--- config.mk ---
export PLATFORM = asap7
export DESIGN_NAME = bin2bcd_8d_flat
export DESIGN_NICKNAME = d
export VERILOG_FILES = /design/src/rtl/bin2bcd_pkg.sv /design/src/rtl/bin2bcd_if.sv /design/src/rtl/bcd_digit_adj.sv /design/src/rtl/bin2bcd_8d.sv /design/src/flat_wrapper.sv
export SDC_FILE = /design/constraint.sdc
export NUM_CORES = 1
export LEC_CHECK = 0
export BUFFER_PORTS_ARGS = -buffer_cell BUFx2_ASAP7_75t_R
export CAP_MARGIN = 20
export CELL_PAD_IN_SITES_DETAIL_PLACEMENT = 1
export CELL_PAD_IN_SITES_GLOBAL_PLACEMENT = 1
export CORE_ASPECT_RATIO = 0.8
export CORE_MARGIN = 2.5
export CORE_UTILIZATION = 50
export CORNER = TC
export DETAILED_ROUTE_END_ITERATION = 10
export PLACE_DENSITY = 0.95
export RECOVER_POWER = 100
export SETUP_SLACK_MARGIN = 40.0
export SYNTH_ARGS = -nofsm -noshare
export SYNTH_HDL_FRONTEND = slang
export SYNTH_HIERARCHICAL = 1
export SYNTH_MINIMUM_KEEP_SIZE = 0
export SYNTH_SLANG_ARGS = --single-unit
--- constraint.sdc ---
# times in ps, capacitances in fF
create_clock -name clk -period 990 [get_ports clk]
set_clock_uncertainty 5 [all_clocks]
set_input_delay 148.5 -clock clk [delete_from_list [all_inputs] [get_ports clk]]
set_output_delay 148.5 -clock clk [all_outputs]
set_load 3 [all_outputs]
--- src/rtl/bin2bcd_pkg.sv ---
// Shared types and constants for the binary-to-packed-BCD converter.
// Holds the FSM state type, the 8-digit saturation constants and the 10^N-1 helper.
package bin2bcd_pkg;

  typedef enum logic [1:0] {
    IDLE,
    SHIFT,
    DONE
  } state_t;

  localparam logic [26:0] MAX_VAL_8D = 27'd99_999_999;
  localparam logic [31:0] SAT_BCD_8D = 32'h9999_9999;

  // Largest value representable in 'digits' decimal digits; evaluated at elaboration
  function automatic logic [63:0] max_dec(input int digits);
    logic [63:0] v;
    v = 64'd1;
    for (int i = 0; i < digits; i++) begin
      v = v * 64'd10;
    end
    return v - 64'd1;
  endfunction

endpackage

--- src/rtl/bin2bcd_if.sv ---
// Request/result bundle between a requester and the bin2bcd converter.
// The converter takes the slave modport; the requester drives start/bin.
interface bin2bcd_if #(
  parameter int DIGITS = 8,
  parameter int BIN_W  = 27
);

  logic                  start;
  logic [BIN_W-1:0]      bin;
  logic [4*DIGITS-1:0]   bcd;
  logic                  busy;
  logic                  done;
  logic                  ovf;

  modport master (
    output start, bin,
    input  bcd, busy, done, ovf
  );

  modport slave (
    input  start, bin,
    output bcd, busy, done, ovf
  );

endinterface

--- src/rtl/bcd_digit_adj.sv ---
// Double-dabble digit correction: a BCD digit of 5 or more gets +3 before the shift.
// Pure 4-bit arithmetic; the algorithm guarantees the carry out is never needed.
module bcd_digit_adj (
  input  logic [3:0] digit_in,
  output logic [3:0] digit_out
);

  assign digit_out = (digit_in >= 4'd5) ? digit_in + 4'd3 : digit_in;

endmodule

--- src/rtl/bin2bcd_8d.sv ---
// Iterative shift-and-add-3 converter: one bit per clock, result held in a stable
// register between conversions so the display scanner can sample it at any time.
module bin2bcd_8d
  import bin2bcd_pkg::*;
#(
  parameter int DIGITS = 8,
  parameter int BIN_W  = 27
) (
  input  logic       clk,
  input  logic       rst,
  bin2bcd_if.slave   bus
);

  localparam int BCD_W  = 4 * DIGITS;
  localparam int WORK_W = BCD_W + BIN_W;
  localparam int CNT_W  = $clog2(BIN_W + 1);

  localparam logic [63:0]      MAX_VAL = max_dec(DIGITS);
  localparam logic [BCD_W-1:0] SAT_BCD = {DIGITS{4'h9}};

  state_t              state;
  state_t              state_nx;
  logic                load;
  logic                shift_en;
  logic                finish;
  logic                last_shift;

  logic [WORK_W-1:0]   work;
  logic [WORK_W-1:0]   work_adj;
  logic [CNT_W-1:0]    cnt;
  logic                ovf_pending;

  logic [BCD_W-1:0]    bcd_q;
  logic                busy_q;
  logic                done_q;
  logic                ovf_q;

  // The binary half passes through untouched; each BCD nibble gets its own adjuster
  assign work_adj[BIN_W-1:0] = work[BIN_W-1:0];

  for (genvar g = 0; g < DIGITS; g++) begin : g_adj
    bcd_digit_adj u_adj (
      .digit_in  (work[BIN_W + 4*g +: 4]),
      .digit_out (work_adj[BIN_W + 4*g +: 4])
    );
  end

  assign last_shift = (cnt == CNT_W'(BIN_W - 1));

  always_ff @(posedge clk or posedge rst) begin
    if (rst) begin
      state <= IDLE;
    end else begin
      state <= state_nx;
    end
  end

  always_comb begin
    state_nx = state;
    load     = 1'b0;
    shift_en = 1'b0;
    finish   = 1'b0;
    case (state)
      IDLE: begin
        if (bus.start) begin
          load     = 1'b1;
          state_nx = SHIFT;
        end
      end
      SHIFT: begin
        shift_en = 1'b1;
        if (last_shift) begin
          state_nx = DONE;
        end
      end
      DONE: begin
        finish   = 1'b1;
        state_nx = IDLE;
      end
      default: begin
        state_nx = IDLE;
      end
    endcase
  end

  // Out-of-range inputs are detected at capture and saturated only when publishing
  always_ff @(posedge clk or posedge rst) begin
    if (rst) begin
      work        <= '0;
      cnt         <= '0;
      ovf_pending <= 1'b0;
      bcd_q       <= '0;
      busy_q      <= 1'b0;
      done_q      <= 1'b0;
      ovf_q       <= 1'b0;
    end else begin
      done_q <= 1'b0;
      if (load) begin
        work        <= {{BCD_W{1'b0}}, bus.bin};
        cnt         <= '0;
        ovf_pending <= (64'(bus.bin) > MAX_VAL);
        busy_q      <= 1'b1;
      end
      if (shift_en) begin
        work <= work_adj << 1;
        cnt  <= cnt + CNT_W'(1);
      end
      if (finish) begin
        bcd_q  <= ovf_pending ? SAT_BCD : work[WORK_W-1 -: BCD_W];
        ovf_q  <= ovf_pending;
        done_q <= 1'b1;
        busy_q <= 1'b0;
      end
    end
  end

  assign bus.bcd  = bcd_q;
  assign bus.busy = busy_q;
  assign bus.done = done_q;
  assign bus.ovf  = ovf_q;

endmodule

--- src/flat_wrapper.sv ---
// flat-port wrapper written by rule: the top's interface ports become plain ports
module bin2bcd_8d_flat import bin2bcd_pkg::*;
#(
  parameter int DIGITS = 8,
  parameter int BIN_W  = 27
)
  (clk, rst, bus_start, bus_bin, bus_bcd, bus_busy, bus_done, bus_ovf);
  bin2bcd_if #(.DIGITS(DIGITS), .BIN_W(BIN_W)) bus_i ();
  input  logic clk;
  input  logic rst;
  input wire logic [$bits(bus_i.start)-1:0] bus_start;
  input wire logic [$bits(bus_i.bin)-1:0] bus_bin;
  output wire logic [$bits(bus_i.bcd)-1:0] bus_bcd;
  output wire logic [$bits(bus_i.busy)-1:0] bus_busy;
  output wire logic [$bits(bus_i.done)-1:0] bus_done;
  output wire logic [$bits(bus_i.ovf)-1:0] bus_ovf;
  assign bus_i.start = bus_start;
  assign bus_i.bin = bus_bin;
  assign bus_bcd = bus_i.bcd;
  assign bus_busy = bus_i.busy;
  assign bus_done = bus_i.done;
  assign bus_ovf = bus_i.ovf;
  bin2bcd_8d #(.DIGITS(DIGITS), .BIN_W(BIN_W)) u_core (.clk(clk), .rst(rst), .bus(bus_i));
endmodule
**Word level (Yosys, flattened, before mapping)**

Cells that the tools add are included.

- Register bits: 102
- Latch bits: 0
- Bits in writable memories: 0
- Bits in read-only memories: 0
- Bits of input ports: 30
- Output and inout bits: 35
- Word-level logic and storage cells: 58
- Memories: 0

- Add/sub/neg operators: 9
- $mul: 0
- Div/mod/pow operators: 0
- $lt $le $gt $ge: 9
- Equal/unequal tests: 5
- Shifts and indexed selects: 0
- Multiplexer cells: 23
- Bitwise gates (word level): 0
- Reduce and logical (&&, ||, !) cells: 4

Operators with widths:

| operator | count |
|---|---|
| 2-to-1 mux 59 bit | 2 |
| greater-or-equal comparator 4 x 3 -> 1 bit (second input constant) | 8 |
| 2-to-1 mux 32 bit | 1 |
| adder 4 x 2 -> 4 bit (second input constant) | 7 |
| 2-to-1 mux 4 bit | 7 |
| > comparator 27 bit (second input constant) | 1 |
| 2-to-1 mux 5 bit | 2 |
| 2-to-1 mux 1 bit | 7 |
| adder 5 x 1 -> 5 bit (second input constant) | 1 |
| equality test 5 bit (second input constant) | 1 |
| 2-to-1 mux 2 bit | 2 |
| case mux 2 bit (2 select lines) | 1 |
| nonzero test 2 bit | 2 |
| adder 3 x 2 -> 3 bit (second input constant) | 1 |
| 2-to-1 mux 3 bit | 1 |
| equality test 2 x 1 -> 1 bit (second input constant) | 1 |
| equality test 2 bit (second input constant) | 1 |
| zero test 2 bit | 1 |
| != test 2 x 1 -> 1 bit (second input constant) | 1 |
| != test 2 bit (second input constant) | 1 |
| AND reduction 2 bit | 1 |

**Depth between registers and ports, before layout**

Gate-level depths: netlist of the first run.

- Depth after elaboration: 4
- Mapped depth: 6
- Mapped depth without buffers: 5

**Cells and area by module**

Netlist of the first run, hierarchy kept.

By module, submodules not included:

| module | times used | cells an instance | area each (um^2) | seq. area each (um^2) |
|---|---|---|---|---|
| bin2bcd_8d | 1 | 458 | 69.547 | 38.666 |
| bcd_digit_adj | 8 | 13 | 1.283 | 0.000 |

**Worst setup path before layout of the first run**

OpenSTA, ideal clock, no wires.

- Kind: input to register
- Start point: input bus_bin[20]
- End point: register u_core.ovf_pending
- Setup time: 19.0 ps
- Data arrival time: 279.0 ps
- Required time: 966.0 ps
- Setup slack: 687.1 ps
- Stages: 4
- Buffers on the path: 0
- Cell sequence: AND4x1 -> AND4x1 -> AND5x1 -> OA31x2

- Longest elaborated chain between the ends: 1

RTL lines:

| item | line | RTL |
|---|---|---|
| from (decl) | flat_wrapper.sv:12 | `input wire logic [$bits(bus_i.bin)-1:0] bus_bin;` |
| > comparator 27 bit | bin2bcd_8d.sv:101 | `ovf_pending <= (64'(bus.bin) > MAX_VAL);` |
| to (signal assigned) | bin2bcd_8d.sv:101 |  |
| to (decl) | bin2bcd_8d.sv:31 | `logic ovf_pending;` |

No other way between the ends.
A chain may end at the register's enable or synchronous reset.

**Final worst setup path of the first run**

- Start point: register u_core.state[0]
- End point: register u_core.work[51]

- Longest elaborated chain between the ends: 3
- Elaborated cells on any way between the ends: 6
- Those cells by class: 1 x eq/ne; 3 x mux; 2 x reduce/logical

RTL lines:

| item | line | RTL |
|---|---|---|
| from (decl) | bin2bcd_8d.sv:21 | `state_t state;` |
| from (signal assigned) | bin2bcd_8d.sv:54 | `state <= state_nx;` |
| equality test 2 x 1 -> 1 bit / zero test 2 bit (equally long branches) | bin2bcd_8d.sv:63 | `case (state)` |
| 2-to-1 mux 1 bit | bin2bcd_8d.sv:63 |  |
| 2-to-1 mux 59 bit / nonzero test 2 bit (equally long branches) | - |  |
| to (signal assigned) | bin2bcd_8d.sv:99 | `work <= {{BCD_W{1'b0}}, bus.bin};` |
| to (signal assigned) | bin2bcd_8d.sv:105 | `work <= work_adj << 1;` |
| to (decl) | bin2bcd_8d.sv:28 | `logic [WORK_W-1:0] work;` |

Parallel ways exist; a longest one is shown, timed or not.

==> impl_metrics.json, run 1 <==
{
  "status": "complete, but fails checks",
  "violations": "max-slew violations",
  "drtAntennaViolNets": 0,
  "drive_above_1_share": 0.283,
  "clkTransAtPathRegs_ps": 28,
  "worst_hold_path_type": "flop to flop",
  "routed-wl-m4_um": 163,
  "maxCapViolations": 0,
  "antenna_cells": 0,
  "tightest_slew_ps": 350,
  "drt_iter0_drc": 243,
  "hold_viol": 0,
  "placed_cells": 776,
  "dp_hpwl_mm": 1.18,
  "path_class": "flop to flop",
  "synthToLayoutAreaGrowth_pct": 12.4,
  "root_buffer": "BUFx4",
  "cts_buffers": 9,
  "grt_pass1_vias": 5470,
  "cts_hold_buf": 0,
  "fin_nets": 735,
  "period_needed_ps": 667,
  "arrival_ps": 711,
  "syn_area_um2": 79.6,
  "drv_slew": 41,
  "peakVddDrop_uv": 1980,
  "portBuffers": 64,
  "grt_overflow": 0,
  "end_kind": "flop",
  "dr.pass1.iters": 4,
  "cts_max_level": 3,
  "ctsLongestPathBuffers": 2,
  "rows": 41,
  "fin_setup_tns_ps": 0,
  "ys_warn_count": 41,
  "fmax_mhz": 1500,
  "clk_latency_ps": 67,
  "critPathRequiredTime_ps": 1034,
  "setup_viol": 0,
  "wl_m2_um": 567,
  "wl_m3_um": 921,
  "post_drt_wl_per_cell_um": 2.18,
  "grt_pass1_wl_mm": 2.75,
  "cts_setup_buffers": 0,
  "core_um2": 155,
  "max-slew-margin-rel": -0.0938,
  "viasPerCell": 7.26,
  "finalWirelength_mm": 1.72,
  "die-area_um2": 311,
  "avgSynthCellArea_um2": 0.142,
  "crit_fanout": 38,
  "layoutNonFillerInstCount": 792,
  "die_h_um": 16.3,
  "ioPinCount": 65,
  "drc_errors": 0,
  "grt_use_total": 0.0671,
  "die_w_um": 19.1,
  "leakage_nw": 57.5,
  "rsz0062_at_grt": "false",
  "p_per_area_mw_per_mm2": 6760,
  "clock_sinks": 102,
  "fin_crit_sh": 0.674,
  "startpoint_type": "flop",
  "cts_tree": "done",
  "start_util": 0.512,
  "final_core_util": 0.575,
  "hold-worst-slack_ps": 50.9,
  "synth_cells": 560,
  "post_cts_resized": 0,
  "grt_max_degree": 64,
  "gp_congestion": 0.532,
  "vias": 5749
}
metal layers:
metal  share of wire  GRT usage
M7                 0          0
M5             0.041     0.0205
M3              0.53      0.144
M4             0.095     0.0232
M2              0.33      0.138
M6                 0          0
layout by cell type (no fill, tap or decap), types with 2 or more instances in the layout:
cell and instances:
OR2x2 2, DFFASRHQNx1 102, AND2x2 2, OA211x2 43, AND3x1 17, XOR2x2 7
BUFx2 66, INVx2 8, AO32x1 20, OAI21x1 12, TIEHIx1 102, INVx1 109
BUFx10 2, AOI21x1 33, AND5x1 3, AO32x2 11, OR3x1 44, AND4x1 2
INVx3 6, NAND2x1 3, BUFx4 9, OA21x2 32, AO21x1 31, AO21x2 8
NOR2x1 26, OR4x1 2
where the power goes:
group / internal, mW / total, mW / switching, mW
clock network: 0.0270 / 0.0672 / 0.0402
registers: 0.186 / 0.220 / 0.0336
logic: 0.152 / 0.318 / 0.165
through the flow:
step | cell area [um^2] | power (mW) | worst slack [ps]
floorplan | 84.0 | 0.502 | 566
global placement | 87.9 | 0.528 | 445
detailed placement | 87.9 | 0.539 | 432
CTS | 89.6 | 0.606 | 428
global route | 89.4 | 0.627 | 305
finish | 89.4 | 0.604 | 323
path summary, 6_finish.rpt:
kind | startpoint | end | slack [ps] | depth (start not counted)
worst max-delay path | u_core/state[0] | u_core/work[51] | 323 | 4
worst min-delay path | u_core/work[2] | u_core/work[2] | 51 | 1
worst max register to register | u_core/state[0] | u_core/work[51] | 323 | 4
worst min register to register | u_core/work[2] | u_core/work[2] | 51 | 1
max in group asynchronous | rst | u_core/bus.bcd[19] | 593 | 3
min in group asynchronous | rst | u_core/work[33] | 157 | 2
flip-flops by register name, indices dropped and copies added, names as in the netlist:
signal              count
u_core/work            59
u_core/bus.bcd         32
u_core/cnt              5
u_core/state            2
u_core/bus.busy         1
u_core/bus.done         1
u_core/bus.ovf          1
u_core/ovf_pending      1
layout make-up:
cell class / instances / area [um^2]
multi-input cells: 305 / 32.0
flip-flops and latches: 102 / 38.7
clock buffers: 11 / 1.33
repair buffers: 67 / 4.90
inverters: 118 / 5.31
clock inverters: 5 / 0.365
well taps: 82 / 2.39
tie cells: 102 / 4.46
fillers: 1106 / 66.0
worst max-delay path, stage by stage, from the launching register on:
cell,delay (ps)
DFFASRHQNx1,146
INVx1,152
OAI21x1,166
BUFx2,106
AO32x2,57
No activity file was read; power rests on OpenSTA's default activity.
==> run 2: changes to the inputs <==
--- a/config.mk
+++ b/config.mk
@@ -11,10 +11,10 @@
 export CELL_PAD_IN_SITES_GLOBAL_PLACEMENT = 1
 export CORE_ASPECT_RATIO = 0.8
 export CORE_MARGIN = 2.5
-export CORE_UTILIZATION = 50
+export CORE_UTILIZATION = 43
 export CORNER = TC
 export DETAILED_ROUTE_END_ITERATION = 10
-export PLACE_DENSITY = 0.95
+export PLACE_DENSITY = 0.88
 export RECOVER_POWER = 100
 export SETUP_SLACK_MARGIN = 40.0
 export SYNTH_ARGS = -nofsm -noshare
==> constraint.sdc (replaced) <==
# times in ps, capacitances in fF
create_clock -name clk -period 540 [get_ports clk]
set_clock_uncertainty 5 [all_clocks]
set_input_delay 81 -clock clk [delete_from_list [all_inputs] [get_ports clk]]
set_output_delay 81 -clock clk [all_outputs]
set_load 3 [all_outputs]
==> run 2 against run 1 <==
Highest routed layer unchanged. Core utilization shrank 7.4 points. Register-to-register slack lost 220 ps. The run ends with max-capacitance violations, max-slew violations unresolved. Non-clock buffer count grew 2. Total power grew 85%. Setup slack lost 220 ps. Critical path depth grew 1.
==> impl_metrics.json, run 2 (synthesis gave the netlist of run 1 again) <==
{
  "fin_setup_tns_ps": 0,
  "die_w_um": 20.2,
  "violations": "max-capacitance violations, max-slew violations",
  "fmax_mhz": 2290,
  "dp_hpwl_mm": 1.19,
  "path_class": "flop to flop",
  "drc_errors": 0,
  "final_common_cell": "INVx1",
  "cts_hold_buf": 0,
  "rsz0062_at_grt": "false",
  "core_um2": 180,
  "cts_max_level": 3,
  "total_power_mw": 1.12,
  "placed_cells": 784,
  "peakVddDrop_uv": 3100,
  "leakage_nw": 58.3,
  "clkTransAtPathRegs_ps": 30,
  "grt_pass1_wl_mm": 2.77,
  "final_core_util": 0.501,
  "end_kind": "flop",
  "fin_area_um2": 90.0,
  "startpoint_type": "flop",
  "die_h_um": 17.2,
  "worst_hold_path_type": "input pin to flop",
  "ctsLongestPathBuffers": 2,
  "drt_iter0_drc": 188,
  "rows": 44,
  "period_needed_ps": 437,
  "grt_overflow": 0,
  "die-area_um2": 347,
  "drv_slew": 60,
  "antenna_cells": 0,
  "portBuffers": 64,
  "clk_latency_ps": 67,
  "ioPinCount": 65,
  "largest_reg_flops": 59,
  "critPathRequiredTime_ps": 596,
  "grt_use_total": 0.0599,
  "root_buffer": "BUFx4",
  "arrival_ps": 493,
  "vias": 5708,
  "p_per_area_mw_per_mm2": 12500,
  "finalWirelength_mm": 1.71,
  "post_cts_resized": 0,
  "dr.pass1.iters": 4,
  "setup_ws_ps": 103,
  "crit_fanout": 34,
  "postPlaceCellArea_um2": 88.3,
  "hold_viol": 0,
  "viasPerCell": 7.14,
  "status": "complete, but fails checks",
  "fin_nets": 737,
  "post_drt_wl_per_cell_um": 2.13,
  "setup_viol": 0,
  "fin_crit_sh": 0.809,
  "layout_common_cells": "INVx1, DFFASRHQNx1, TIEHIx1",
  "drtAntennaViolNets": 0,
  "hold-worst-slack_ps": 22.3,
  "pre_cts_ws_ps": 187,
  "synthToLayoutAreaGrowth_pct": 13.2,
  "cts_buffers": 9,
  "cts_tree": "done",
  "grt_max_degree": 60,
  "gp_congestion": 0.529,
  "top_register": "u_core/work",
  "cts_setup_buffers": 0,
  "tightest_slew_ps": 522,
  "clock_sinks": 102,
  "drive_above_1_share": 0.287,
  "maxCapViolations": 1,
  "grt_pass1_vias": 5580,
  "layoutNonFillerInstCount": 800,
  "start_util": 0.443,
  "max-slew-margin-rel": -0.633
}
## run 2: area by class of cell
type,count,area (um^2)
timing repair buffer,69,5.06
tie,102,4.46
sequential,102,38.7
fill,1203,89.6
clock buffer,13,1.71
inverter,118,5.32
tap,88,2.57
multi-input combinational,305,32.0
clock inverter,3,0.262
## run 2: path summary, 6_finish.rpt
path	from	to	slack, ps	depth (start not counted)
hold reg to reg	u_core/work[10]	u_core/work[10]	51	1
max in group asynchronous	rst	u_core/bus.bcd[25]	172	3
setup reg to reg	u_core/state[0]	u_core/bus.bcd[25]	103	5
hold / removal	bus_bin[0]	u_core/work[0]	22	2
setup / recovery	u_core/state[0]	u_core/bus.bcd[25]	103	5
min in group asynchronous	rst	u_core/work[33]	127	2
## run 2: where the power goes
part,internal (mW),switching (mW)
registers,0.341,0.0572
clock network,0.0624,0.0763
logic,0.280,0.304
## run 2: critical path: stages, from the launching register on
cell	delay (ps)
DFFASRHQNx1	70
BUFx3	45
NAND2x1	118
INVx2	111
AND3x1	41
AO21x1	23
## run 2: metal layers
metal  vias to the layer above  wire [um]  track usage
M7                           -          0            0
M6                           0          0            0
M5                           0         77       0.0236
M4                          62        141       0.0145
M3                         308        913        0.128
M2                        3229        574        0.123
M1                        2109          -            -
==> run 3: changes to the inputs <==
--- a/config.mk
+++ b/config.mk
@@ -5,16 +5,17 @@
 export SDC_FILE = /design/constraint.sdc
 export NUM_CORES = 1
 export LEC_CHECK = 0
+export ABC_AREA = 1
 export BUFFER_PORTS_ARGS = -buffer_cell BUFx2_ASAP7_75t_R
 export CAP_MARGIN = 20
 export CELL_PAD_IN_SITES_DETAIL_PLACEMENT = 1
 export CELL_PAD_IN_SITES_GLOBAL_PLACEMENT = 1
 export CORE_ASPECT_RATIO = 0.8
 export CORE_MARGIN = 2.5
-export CORE_UTILIZATION = 43
+export CORE_UTILIZATION = 44
 export CORNER = TC
 export DETAILED_ROUTE_END_ITERATION = 10
-export PLACE_DENSITY = 0.88
+export PLACE_DENSITY = 0.89
 export RECOVER_POWER = 100
 export SETUP_SLACK_MARGIN = 40.0
 export SYNTH_ARGS = -nofsm -noshare
==> constraint.sdc (replaced) <==
# times in ps, capacitances in fF
create_clock -name clk -period 390 [get_ports clk]
set_clock_uncertainty 5 [all_clocks]
set_input_delay 58.5 -clock clk [delete_from_list [all_inputs] [get_ports clk]]
set_output_delay 58.5 -clock clk [all_outputs]
set_load 3 [all_outputs]
==> run 3 against run 2 <==
The run ends with max-slew violations unresolved. Register-to-register slack got worse by 48 ps. Die area grew 0.51%. Total power up 46%. Count of clock-buffer cells in the layout fell by 2. Clock power grew 27%. Core utilization grew 1.8 points. Critical endpoint is now u_core/cnt[4].
==> impl_metrics.json, run 3 <==
{
  "period_needed_ps": 335,
  "gp_congestion": 0.531,
  "worst_hold_path_type": "input pin to flop",
  "vias": 5515,
  "final_core_util": 0.519,
  "p_per_area_mw_per_mm2": 17500,
  "end_kind": "flop",
  "regToRegSetupSlack_ps": 55,
  "grt_max_degree": 51,
  "cts_hold_buf": 0,
  "crit_end": "u_core/cnt[4]",
  "start_util": 0.455,
  "grt_pass1_vias": 5327,
  "routed-wl-m4_um": 147,
  "ys_warn_count": 41,
  "synthToLayoutAreaGrowth_pct": 14.1,
  "max-slew-margin-rel": -0.365,
  "die_h_um": 17.2,
  "grt_use_total": 0.0583,
  "viasPerCell": 6.78,
  "critPathRequiredTime_ps": 438,
  "fin_nets": 751,
  "setup_viol": 0,
  "pre_cts_ws_ps": 84.7,
  "cts_setup_buffers": 0,
  "ctsLongestPathBuffers": 2,
  "fmax_mhz": 2980,
  "ioPinCount": 65,
  "hold_depth": 2,
  "wl_m2_um": 602,
  "cts_tree": "done",
  "reg2reg_to": "u_core/cnt[4]",
  "fin_area_um2": 93.6,
  "cts_buffers": 9,
  "rows": 44,
  "cp-startpoint": "u_core/state[1]",
  "maxCapViolations": 0,
  "grt_overflow": 0,
  "rsz0062_at_grt": "false",
  "drv_slew": 51,
  "drive_above_1_share": 0.240,
  "top_register": "u_core/work",
  "fin_setup_tns_ps": 0,
  "crit_fanout": 27,
  "clk_latency_ps": 68,
  "postPlaceCellArea_um2": 92.0,
  "clkTransAtPathRegs_ps": 31,
  "portBuffers": 64,
  "setup_ws_ps": 54.7,
  "syn_area_um2": 82.0,
  "final_common_cell": "INVx1",
  "post_cts_resized": 0,
  "peakVddDrop_uv": 4640,
  "slowest_delay_ps": 80,
  "clock_sinks": 102,
  "layout_common_cells": "INVx1, DFFASRHQNx1, TIEHIx1",
  "startpoint_type": "flop",
  "path_class": "flop to flop",
  "synth_cells": 564,
  "hold_viol": 0,
  "antenna_cells": 0,
  "fin_crit_sh": 0.860,
  "wl_m3_um": 869,
  "die_w_um": 20.3,
  "finalWirelength_mm": 1.67,
  "arrival_ps": 383,
  "grt_pass1_wl_mm": 2.70,
  "root_buffer": "BUFx4",
  "drt_iter0_drc": 169,
  "core_um2": 180,
  "post_drt_wl_per_cell_um": 2.05,
  "reg2regPathDepth": 5,
  "r2r-start": "u_core/state[1]",
  "cts_max_level": 3,
  "crit_path_cell_trace": "AND3x1, NOR2x1, INVx3, OA21x2, OAI21x1",
  "drtAntennaViolNets": 0,
  "largest_reg_flops": 59,
  "status": "complete, but fails checks",
  "dp_hpwl_mm": 1.22,
  "top_layer": "M5",
  "leakage_nw": 57.4,
  "tightest_slew_ps": 437,
  "die-area_um2": 349,
  "avgSynthCellArea_um2": 0.145,
  "dr.pass1.iters": 3,
  "violations": "max-slew violations",
  "drc_errors": 0,
  "cp_slowest_cell": "DFFASRHQNx1"
}
[run 3: stage by stage]
step / power [mW] / hold slack (ps) / std cells
after floorplan: 1.38 / 50.6 / 665
after global placement: 1.44 / 51.8 / 798
after detailed placement: 1.47 / 52.0 / 798
after CTS: 1.65 / 3.05 / 814
after global routing: 1.71 / 1.29 / 814
final: 1.64 / 5.46 / 814
[run 3: how the worst min path moves through the flow]
stage                          from  slack [ps]                 end
detailed placement  u_core/work[50]          52  u_core/bus.bcd[23]
global placement    u_core/work[58]          52  u_core/bus.bcd[31]
CTS                      bus_bin[0]           3      u_core/work[0]
finish                   bus_bin[0]           5      u_core/work[0]
floorplan           u_core/work[27]          51   u_core/bus.bcd[0]
global route             bus_bin[0]           1      u_core/work[0]
[run 3: metal layers]
layer  vias to the layer above  global-route usage
M7                           -                   0
M3                         258               0.122
M2                        3139               0.122
M1                        2072                   -
M6                           0                   0
M4                          46              0.0231
M5                           0              0.0157
[run 3: power breakdown]
group | internal, mW | leakage, nW | switching [mW]
Combinational | 0.408 | 38.5 | 0.517
Sequential | 0.470 | 16.8 | 0.0641
Clock | 0.0667 | 2.15 | 0.110
[run 3: layout make-up]
class	count	area, um^2
Fill cell	1234	86.7
Tap cell	88	2.57
Clock inverter	5	0.700
Timing Repair Buffer	72	5.37
Multi-Input combinational cell	299	34.5
Sequential cell	102	38.7
Inverter	135	6.01
Tie cell	102	4.46
Clock buffer	11	1.27
[run 3: worst max-delay path, delay by kind of cell (launching register included)]
| family | cells | cell delay [ps] |
|---|---|---|
| AO/OA/AOI/OAI | 2 | 53 |
| buffers and inverters | 1 | 63 |
| flip-flops | 1 | 80 |
| AND/OR/NAND/NOR | 2 | 116 |
